==> src/rtl/gate_model_bist.sv <==
// BIST controller for combinational gate netlists: an LFSR drives the
// stimulus, a MISR compacts the responses against a golden signature.
module gate_model_bist #(
    parameter int              IN_W      = 14,
    parameter int              OUT_W     = 10,
    parameter int              SIG_W     = 16,
    parameter int              PATTERNS  = 256,
    parameter logic [IN_W-1:0] LFSR_SEED = 14'h0001,
    parameter logic [SIG_W-1:0] MISR_SEED = 16'h0000,
    parameter logic [SIG_W-1:0] GOLDEN    = 16'h0000
) (
    input  logic             clk,
    input  logic             rst,
    input  logic             start,
    input  logic [OUT_W-1:0] dut_resp,
    output logic [IN_W-1:0]  tpg_out,
    output logic             busy,
    output logic             done,
    output logic             pass,
    output logic [SIG_W-1:0] signature,
    output logic [15:0]      pat_cnt
);

    localparam logic [IN_W-1:0] SEED_L =
        (LFSR_SEED == '0) ? IN_W'(1) : LFSR_SEED;
    localparam logic [15:0] LAST = 16'(PATTERNS - 1);

    typedef enum logic [1:0] {IDLE, RUN, FLUSH, DONE} state_t;

    state_t           state, state_n;
    logic [IN_W-1:0]  lfsr, lfsr_nxt;
    logic [SIG_W-1:0] misr, misr_nxt, misr_eff;
    logic [OUT_W-1:0] resp_q;
    logic             vld_q;
    logic             pass_q;
    logic             accept;

    always_comb begin
        state_n  = state;
        accept   = 1'b0;
        lfsr_nxt = {lfsr[IN_W-2:0], lfsr[13] ^ lfsr[4] ^ lfsr[2] ^ lfsr[0]};
        misr_nxt = {misr[SIG_W-2:0], misr[15] ^ misr[14] ^ misr[12] ^ misr[3]}
                   ^ SIG_W'(resp_q);
        misr_eff = vld_q ? misr_nxt : misr;
        unique case (state)
            IDLE, DONE: begin
                if (start) begin
                    accept  = 1'b1;
                    state_n = RUN;
                end
            end
            RUN:     if (pat_cnt == LAST) state_n = FLUSH;
            FLUSH:   state_n = DONE;
            default: state_n = IDLE;
        endcase
    end

    always_ff @(posedge clk or posedge rst) begin
        if (rst) begin
            state   <= IDLE;
            lfsr    <= SEED_L;
            misr    <= MISR_SEED;
            pat_cnt <= '0;
            pass_q  <= 1'b0;
            resp_q  <= '0;
            vld_q   <= 1'b0;
        end else begin
            state  <= state_n;
            resp_q <= dut_resp;
            vld_q  <= (state == RUN);
            if (accept) begin
                lfsr    <= SEED_L;
                misr    <= MISR_SEED;
                pat_cnt <= '0;
                pass_q  <= 1'b0;
            end else begin
                if (state == RUN) begin
                    pat_cnt <= pat_cnt + 16'd1;
                    if (pat_cnt != LAST) lfsr <= lfsr_nxt;
                end
                if (vld_q) misr <= misr_nxt;
                // the last response lands in FLUSH, so judge the post-absorb value
                if (state == FLUSH) pass_q <= (misr_eff == GOLDEN);
            end
        end
    end

    assign tpg_out   = lfsr;
    assign signature = misr;
    assign busy      = (state == RUN) || (state == FLUSH);
    assign done      = (state == DONE);
    assign pass      = pass_q;

endmodule
==> config.mk <==
export PLATFORM = asap7
export DESIGN_NAME = gate_model_bist
export DESIGN_NICKNAME = d
export VERILOG_FILES = /design/src/rtl/gate_model_bist.sv
export SDC_FILE = /design/constraint.sdc
export NUM_CORES = 1
export LEC_CHECK = 0
export BUFFER_PORTS_ARGS = -buffer_cell BUFx2_ASAP7_75t_R
export CAP_MARGIN = 20
export CORE_MARGIN = 2
export CORE_UTILIZATION = 42
export CORNER = BC
export CTS_CLUSTER_SIZE = 24
export DETAILED_ROUTE_END_ITERATION = 10
export PLACE_DENSITY = 0.65
export SLEW_MARGIN = 20
export SYNTH_ARGS = -nofsm -noshare
export SYNTH_HDL_FRONTEND = slang
export SYNTH_SLANG_ARGS = --single-unit
==> constraint.sdc <==
# times in ps, capacitances in fF
create_clock -name clk -period 600 [get_ports clk]
set_clock_uncertainty 10 [all_clocks]
set_input_delay 120 -clock clk [delete_from_list [all_inputs] [get_ports clk]]
set_output_delay 120 -clock clk [all_outputs]
set_load 1 [all_outputs]
==> impl_metrics.csv, run 1 <==
group,metric,value,unit
clock_tree,clock-root-buffer,"BUFx2",
floorplanning,ios,62,
route,viasPerCell,6.139,
sta,finalCriticalPeriod,310.2,ps
setup_path,r2r-start,"vld_q",
place,io_buffers,61,
setup_path,cp_top_family,"flip-flops",
final_layout,diodes,0,
global_route,track_usage,5.357,%
power_and_ir_drop,power_density,13870,nW/µm²
setup_path,crit_arrival,180,ps
place,place_area,51.15,µm²
synth,yosysUniqueCellTypes,31,
power_and_ir_drop,p_leak,0.02464,µW
place,place_ws,282.0,ps
floorplanning,dieHeight,14.11,µm
synth,synth-async-reset-ratio,100.0,%
clock_tree,cts_tree,"built",
synth,netlist_area,42.97,µm²
synth,synthTopCellsByArea,"DFFASRHQNx1 (53%), OA211x2 (6.5%), INVx1 (5.9%)",
clock_tree,cts_htree_levels,3,
sta,maxSlewViolCount,0,
sta,slew_headroom,38.13,%
clock_tree,cts_hold_buf,0,
clock_tree,clk_pin_slew,23,ps
setup_path,cp-end-kind,"output pin",
clock_tree,clock_sinks,60,
global_route,grt_max_degree,61,
final_layout,fin_nets,419,
clock_tree,clock_path_buffers,2,
sta,worstMarginPinSlew,198.0,ps
sta,fin_crit_sh,51.69,%
power_and_ir_drop,seqPwrFrac,35.3,%
worst_hold_path,hp-start,"pass",
clock_tree,cts_buffers,9,
power_and_ir_drop,power_frac_clock,16.6,%
floorplanning,core_area,97.63,µm²
synth,yosysTopAreaCellShare,52.94,%
sta,max_freq,3.224,GHz
clock_tree,clkLatencyLatePin,46,ps
route,ant_nets,0,
sta,setup_ws,289.9,ps
route,via_count,2965,
power_and_ir_drop,p_int,465.6,µW
run,maxCapViolCount,0,
floorplanning,dieWidth,14.11,µm
synth,avgSynthCellArea,0.1492,µm²
clock_tree,cts_setup_buffers,0,
sta,rsz0062_at_grt,"no",
sta,setup_viol,0,
synth,syn-instance-count,288,
setup_path,critPathLaunch,"state[1]",
synth,synth_ff_type,"DFFASRHQNx1",
power_and_ir_drop,p_switching,268.4,µW
final_layout,drive_gt1_share,34.06,%
setup_path,path_cells,"XNOR2x2 > INVx1 > BUFx2",
route,totalWireLength,865,µm
run_status,status,"complete, no violations",
synth,synthTopCellsByCount,"DFFASRHQNx1 (60), INVx1 (58), NAND2x1 (29)",
global_route,grt_use_m4,2.664,%
setup_path,worstSetupPathType,"reg -> out",
sta,hold_viol_final,0,
synth,synth_most_common_cell,"DFFASRHQNx1",
route,drc_errors,0,
route,dr.pass1.iters,4,
place,gp_congestion,0.5236,
place,place_hpwl,632.5,µm
global_route,grt_pass1_wl,1370,µm
global_route,gr-max-usage-layer,"M2",
synth,synth_largest_area_cell,"DFFASRHQNx1",
synth,synth_seq_cells,60,
final_layout,fin_util,54.23,%
synth,yosysSeqAreaShare,52.94,%
setup_path,crit_buf_inv,2,
floorplanning,start_util,44.01,%
global_route,grtUsagem2,11.40,%
power_and_ir_drop,comb_power_share,48.1,%
global_route,grt_pass1_vias,2790,
synth,synth_warnings,1,
floorplanning,dieArea,199.2,µm²
power_and_ir_drop,switching_share,36.57,%
power_and_ir_drop,peakVddDrop,0.003933,V
final_layout,area_growth,23.21,%
setup_path,slowest_stage,"DFFASRHQNx1",
setup_path,cp_max_fo,8,
setup_path,cpPeakStageDelay,64,ps
route,wire_per_inst,1.791,µm
global_route,grt_overflow,0,
worst_hold_path,hp-class,"reg -> reg",
route,drt_iter0_markers,79,
setup_path,critPathLaunchType,"flop",
final_layout,finalInstanceArea,52.94,µm²
setup_path,required,470,ps
sta,fin_setup_tns,0,ps
floorplanning,rows,36,
clock_tree,cts_resized,0,
global_route,grt_use_m3,10.30,%
==> state kept, by name, summed over array words and instances, names as in the netlist <==
register / count
pat_cnt: 16
tpg_out: 14
signature: 16
vld_q: 1
resp_q: 10
pass: 1
state: 2
==> final cells by class <==
type                    count  area, µm²
multi-input cells         156      16.68
tie cells                  60      2.624
clock inverters             2     0.1458
well taps                  72      2.100
fillers                   565      44.69
flip-flops and latches     60      22.74
repair buffers             61      4.447
inverters                  58      2.552
clock buffers              14      1.648
==> power by group through the flow <==
stage	Sequential [µW]	Combinational, µW	Clock [µW]
after floorplan	247	293	0
after global placement	263	353	0
after detailed placement	263	356	0
after CTS	259	358	123
after global routing	263	374	127
final	259	353	121
==> layout by cell type (no fill, tap or decap), types with 5 or more instances in the layout <==
cell type     n
BUFx2        70
OAI21x1       7
INVx1        57
AO21x1       16
DFFASRHQNx1  60
NAND2x1      29
AND3x1       14
AND2x2        9
OA211x2      24
XNOR2x2      13
TIEHIx1      60
NOR2x1        5
==> path summary, 6_finish.rpt <==
path	to	slack (ps)	depth (start not counted)
max in group asynchronous	tpg_out[0]	399	2
worst max register to register	pass	297	5
worst min-delay path	pass	40	2
min in group asynchronous	tpg_out[10]	105	2
worst min register to register	pass	40	2
worst max-delay path	busy	290	3
==> worst min-delay path: stages (launching register included) <==
cell and delay [ps]:
DFFASRHQNx1 40, INVx1 9, AO22x1 16
==> metal layers <==
layer,up-vias,wire length [µm]
M6,0,0
M3,150,413
M4,45,81
M5,0,34
M2,1653,335
M7,-,0
M1,1117,-
==> logic make-up (layout without fill, tap and decap cells) <==
logic type	after synthesis	count (layout)	share of synthesized area (%)
other	1	60	0.1018
AND/OR/NAND/NOR	75	75	16.05
flip-flops	60	60	52.94
adder cells (fa/ha/maj)	1	1	0.3054
buffers and inverters	71	135	8.144
AO/OA/AOI/OAI	64	64	16.49
XOR/XNOR	16	16	5.972
==> through the flow <==
stage                     hold WS, ps  instances  total power [µW]
final                           40.48        483             734.0
after global routing            42.25        483             764.2
after CTS                       40.49        483             739.9
after detailed placement        40.34        467             619.0
after global placement          39.91        467             616.3
after floorplan                 37.57        347             539.3
Note: power is estimated with default switching activity, not from simulation.
==> inputs of run 2 (changes only) <==
ABC_AREA = 1   (was unset)
clock period = 314 ps   (was 600 ps; I/O delays follow)
==> run 2 against run 1 <==
Compared with the run above:
- register-to-register slack worse by 230 ps
- final area is 9.6% higher
- first-iteration DRC count is 23% lower
- clock-buffer cell count is 2 higher
- final cell count is 12% higher
- die area is 7.0% higher
- largest cell class unchanged
- non-clock buffer count is 7 higher
- sequential cell count stayed put
- via count is 6.4% higher
- largest power group unchanged
==> impl_metrics.csv, run 2 <==
group,metric,value,unit
final_layout,final_cell_mix,"BUFx2 (75), DFFASRHQNx1 (60), TIEHIx1 (60)",
route,ant_nets,0,
setup_path,crit_buf_inv,3,
route,dr.pass1.iters,3,
power_and_ir_drop,power_density,27830,nW/µm²
route,totalWireLength,940,µm
final_layout,drive_gt1_share,36.13,%
floorplanning,dieArea,213.1,µm²
sta,worstMarginPinSlew,117.4,ps
clock_tree,cts_setup_buffers,0,
clock_tree,clock-root-buffer,"BUFx2",
run_status,status,"complete, no violations",
clock_tree,cts_buffers,9,
global_route,grt_max_degree,38,
final_layout,final_common_cell,"BUFx2",
place,io_buffers,61,
setup_path,worstSetupPathType,"reg -> out",
clock_tree,clock_sinks,60,
floorplanning,start_util,43.66,%
final_layout,fillerInstances,625,
floorplanning,ios,62,
synth,yosysUniqueCellTypes,30,
synth,syn-instance-count,330,
route,viasPerCell,5.832,
floorplanning,core_area,108.0,µm²
setup_path,crit_arrival,181,ps
sta,finalCriticalPeriod,253.8,ps
setup_path,cpPeakStageDelay,60,ps
final_layout,finalInstanceArea,58.00,µm²
route,drt_iter0_markers,61,
final_layout,diodes,0,
setup_path,slowest_stage,"DFFASRHQNx1",
sta,rsz0062_at_grt,"no",
global_route,grt_pass1_vias,2941,
setup_path,path_cells,"INVx1 > NOR2x1 > NOR2x2 > INVx1 > BUFx2",
setup_path,critPathLaunchType,"flop",
global_route,track_usage,5.523,%
synth,yosysSeqAreaShare,48.22,%
synth,synth_seq_cells,60,
synth,synthTopCellsByCount,"DFFASRHQNx1 (60), INVx1 (56), AND2x2 (35)",
synth,synth_ff_type,"DFFASRHQNx1",
sta,maxSlewViolCount,0,
final_layout,final_cells,541,
sta,fin_crit_sh,80.82,%
synth,netlist_area,47.17,µm²
synth,synth_largest_area_cell,"DFFASRHQNx1",
sta,setup_viol,0,
clock_tree,cts_resized,0,
global_route,grt_overflow,0,
floorplanning,dieWidth,14.60,µm
sta,slew_headroom,63.31,%
route,drc_errors,0,
place,place_inst,523,
synth,synth-async-reset-ratio,100.0,%
clock_tree,cts_htree_levels,3,
synth,synth_most_common_cell,"DFFASRHQNx1",
sta,hold_viol_final,0,
power_and_ir_drop,p_leak,0.02830,µW
synth,synth_warnings,1,
synth,avgSynthCellArea,0.1429,µm²
sta,max_freq,3.940,GHz
clock_tree,cts_tree,"built",
route,wire_per_inst,1.738,µm
run,maxCapViolCount,0,
global_route,grt_pass1_wl,1501,µm
setup_path,cp_top_family,"flip-flops",
route,via_count,3155,
setup_path,cp-end-kind,"output pin",
worst_hold_path,hp-class,"in -> reg",
synth,yosysTopAreaCellShare,48.22,%
setup_path,cp_max_fo,4,
global_route,grtUsagem2,11.66,%
clock_tree,clock_path_buffers,2,
floorplanning,dieHeight,14.60,µm
floorplanning,rows,38,
sta,fin_setup_tns,0,ps
place,place_hpwl,731,µm
global_route,grt_use_m4,2.814,%
place,gp_congestion,0.5391,
place,place_area,56.22,µm²
clock_tree,clkLatencyLatePin,45,ps
power_and_ir_drop,peakVddDrop,0.01064,V
final_layout,area_growth,22.97,%
synth,synthTopCellsByArea,"DFFASRHQNx1 (48%), AND2x2 (6.5%), NAND2x1 (5.4%)",
global_route,gr-max-usage-layer,"M2",
setup_path,cp_common_cell,"INVx1",
clock_tree,cts_hold_buf,0,
clock_tree,clk_pin_slew,23,ps
setup_path,required,241,ps
global_route,grt_use_m3,10.79,%
final_layout,fin_nets,473,
==> run 2: cell count changes after synthesis, sizes merged, moves of 4 or more <==
cell | previous run | this run
NAND3 | 0 | 4
OA211 | 24 | 3
AND2 | 9 | 35
NOR2 | 5 | 33
AND3 | 14 | 9
XOR2 | 3 | 8
AOI21 | 4 | 9
OR3 | 5 | 0
BUF | 13 | 8
OAI21 | 7 | 12
XNOR2 | 13 | 8
OA21 | 4 | 15
==> run 2: final timing paths <==
check / start / to / slack [ps] / cells after the start
max in group asynchronous: rst / pat_cnt[13] / 196 / 3
setup / recovery: state[0] / busy / 60 / 5
hold reg to reg: pat_cnt[3] / pat_cnt[3] / 41 / 1
setup reg to reg: state[1] / pass / 65 / 9
min in group asynchronous: rst / resp_q[3] / 32 / 2
hold / removal: dut_resp[7] / resp_q[7] / 4 / 1
==> run 2: metal layers <==
layer	share of wire (%)	wire length, µm
M7	0	0
M6	0	0
M5	3.3	31
M4	9.9	93
M3	50	466
M2	37	347
==> run 2: layout make-up <==
| type | count | area [µm²] | area share (%) |
|---|---|---|---|
| Tap cell | 76 | 2.216 | 3.821 |
| Tie cell | 60 | 2.624 | 4.525 |
| Inverter | 60 | 2.741 | 4.726 |
| Clock buffer | 16 | 1.633 | 2.815 |
| Sequential cell | 60 | 22.74 | 39.22 |
| Multi-Input combinational cell | 201 | 20.95 | 36.12 |
| Timing Repair Buffer | 68 | 5.088 | 8.773 |
==> run 2: kinds of logic (layout without fill, tap and decap cells) <==
logic type / Yosys count / count (layout) / share of synthesized area [%]
compound gates: 61 / 61 / 13.76
other cells: 1 / 60 / 0.09274
flops: 60 / 60 / 48.22
fa+ha+maj: 1 / 1 / 0.2782
buf+inv: 68 / 144 / 7.264
xor+xnor: 16 / 16 / 5.440
simple gates: 123 / 123 / 24.95
==> run 2: per-stage QoR <==
step | util [%] | setup slack (ps) | hold slack (ps) | total power [µW]
final | 53.68 | 60.22 | 4.450 | 1614
after detailed placement | 52.04 | 72.97 | 40.75 | 1417
after floorplan | - | 82.36 | 37.14 | 1236
after CTS | 53.55 | 58.00 | 1.824 | 1632
after global placement | 52.04 | 75.18 | 39.80 | 1412
after global routing | 53.68 | 48.95 | 0.02116 | 1685
==> run 2: power breakdown <==
part	leakage, µW	total [µW]	switching, µW	internal [µW]
logic	0.0203	907	444	462
registers	0.00683	492	82.8	409
clock network	0.00121	216	102	114
==> inputs of run 3 (changes only) <==
clock period = 265 ps   (was 314 ps; I/O delays follow)
==> run 3 against run 2 <==
Compared with the run above:
- power up 20%
- routed wire length down 1.9%
- sequential power up 17%
- hold slack better by 1.5 ps
- final area up 1.4%
- utilization up 0.73 points
- critical path depth unchanged
==> impl_metrics.csv, run 3 (synthesized netlist as in run 2, its figures left out) <==
group,metric,value,unit
setup_path,critPathLaunchType,"flop",
setup_path,required,202,ps
power_and_ir_drop,p_switching,750.1,µW
sta,maxSlewViolCount,0,
setup_path,cp-end-kind,"output pin",
sta,fin_setup_tns,0,ps
route,drc_errors,0,
power_and_ir_drop,p_leak,0.02894,µW
final_layout,final_cell_mix,"BUFx2 (81), DFFASRHQNx1 (60), TIEHIx1 (60)",
power_and_ir_drop,power_density,32910,nW/µm²
sta,slew_headroom,68.88,%
floorplanning,dieHeight,14.60,µm
clock_tree,cts_htree_levels,3,
setup_path,rrSetupSlack,35,ps
final_layout,final_common_cell,"BUFx2",
route,totalWireLength,922,µm
setup_path,critPathLaunch,"state[0]",
final_layout,fin_util,54.41,%
floorplanning,dieWidth,14.60,µm
clock_tree,clock_sinks,60,
power_and_ir_drop,power_frac_clock,14.1,%
sta,worstMarginPinSlew,99.59,ps
sta,setup_viol,0,
route,viasPerCell,5.764,
route,drt_iter0_markers,67,
setup_path,worstSetupPathType,"reg -> out",
final_layout,fillerInstances,631,
floorplanning,dieArea,213.1,µm²
sta,hold_viol_final,0,
final_layout,fin_nets,482,
place,gp_congestion,0.5278,
sta,rsz0062_at_grt,"no",
clock_tree,clkLatencyLatePin,45,ps
global_route,grt_pass1_wl,1501,µm
setup_path,crit_arrival,184,ps
setup_path,cp_max_fo,4,
place,place_hpwl,707.8,µm
global_route,grt_pass1_vias,3088,
sta,fin_crit_sh,93.03,%
global_route,grt_overflow,0,
final_layout,area_growth,24.64,%
clock_tree,clock_path_buffers,2,
power_and_ir_drop,finalPower,1935,µW
sta,max_freq,4.056,GHz
floorplanning,core_area,108.0,µm²
power_and_ir_drop,p_int,1185,µW
clock_tree,clk_pin_slew,24,ps
setup_path,setup.worst_path.end,"busy",
clock_tree,clock-root-buffer,"BUFx2",
place,io_buffers,61,
clock_tree,cts_buffers,9,
floorplanning,start_util,43.66,%
worst_hold_path,hp-start,"dut_resp[0]",
route,ant_nets,0,
clock_tree,cts_setup_buffers,0,
run_status,status,"complete, no violations",
global_route,track_usage,5.493,%
clock_tree,cts_tree,"built",
global_route,grt_max_degree,32,
sta,finalCriticalPeriod,246.5,ps
route,via_count,3170,
run,maxCapViolCount,0,
final_layout,diodes,0,
route,wire_per_inst,1.676,µm
power_and_ir_drop,switching_share,38.77,%
floorplanning,ios,62,
route,dr.pass1.iters,2,
power_and_ir_drop,comb_power_share,56.1,%
setup_path,r2r_end,"tpg_out[7]",
setup_path,r2r-start,"state[1]",
power_and_ir_drop,peakVddDrop,0.01146,V
floorplanning,rows,38,
worst_hold_path,hp-class,"in -> reg",
power_and_ir_drop,seqPwrFrac,29.8,%
setup_path,ff2ff_path_depth,9,
final_layout,drive_gt1_share,37.34,%
[run 3: cell count changes in the layout (fill, tap and decap cells not counted)]
cell    change
BUFx3       +1
BUFx12      +2
INVx3       +2
BUFx8       -2
BUFx2       +6
[run 3: timing repair]
action,CTS,global route
gates resized for setup,0,0
endpoints found under the hold margin,10,0
hold buffers,10,0
[run 3: power groups by stage]
| stage | sequential (µW) | clock, µW | combinational (µW) |
|---|---|---|---|
| after floorplan | 577 | 0 | 888 |
| after detailed placement | 587 | 0 | 1090 |
| final | 577 | 273 | 1080 |
| after global placement | 586 | 0 | 1090 |
| after global routing | 585 | 290 | 1140 |
| after CTS | 577 | 277 | 1100 |
[run 3: layer usage]
metal	routed length [µm]	global-route usage, %	vias up
M2	352	11.37	1743
M3	443	10.72	145
M5	45	2.481	0
M6	0	0	0
M4	81	2.407	43
M1	-	-	1239
M7	0	0	-
[run 3: cell type report]
type	instances	area [µm²]	share of cell area (%)
tap	76	2.216	3.770
sequential	60	22.74	38.69
tie	60	2.624	4.464
clock inverter	2	0.1458	0.2480
clock buffer	14	1.604	2.728
multi-input combinational	201	20.95	35.64
inverter	60	2.741	4.663
timing repair buffer	77	5.759	9.797
[run 3: how the worst min path moves through the flow]
stage / to / slack, ps / cells after the start
2_1_floorplan: resp_q[0] / 33 / 0
3_3_place_gp: pat_cnt[3] / 39 / 1
3_5_place_dp: pat_cnt[3] / 40 / 1
4_1_cts: resp_q[7] / 4 / 2
5_1_grt: resp_q[0] / 1 / 2
6_report: resp_q[0] / 6 / 2
[run 3: stage by stage]
stage          hold WS (ps)  instances  setup slack [ps]  instance area (µm²)
4_1_cts               3.681        550             18.26                58.79
2_1_floorplan         33.03        389             43.16                49.75
3_5_place_dp          39.75        524             40.12                56.31
5_1_grt               1.160        550             9.315                58.79
6_report              5.906        550             18.46                58.79
3_3_place_gp          39.32        524             42.70                56.31
[run 3: worst max-delay path, stage by stage, from the launching register on]
cell	delay [ps]
DFFASRHQNx1	61
INVx1	21
NOR2x1	17
NOR2x2	13
INVx1	9
BUFx2	15
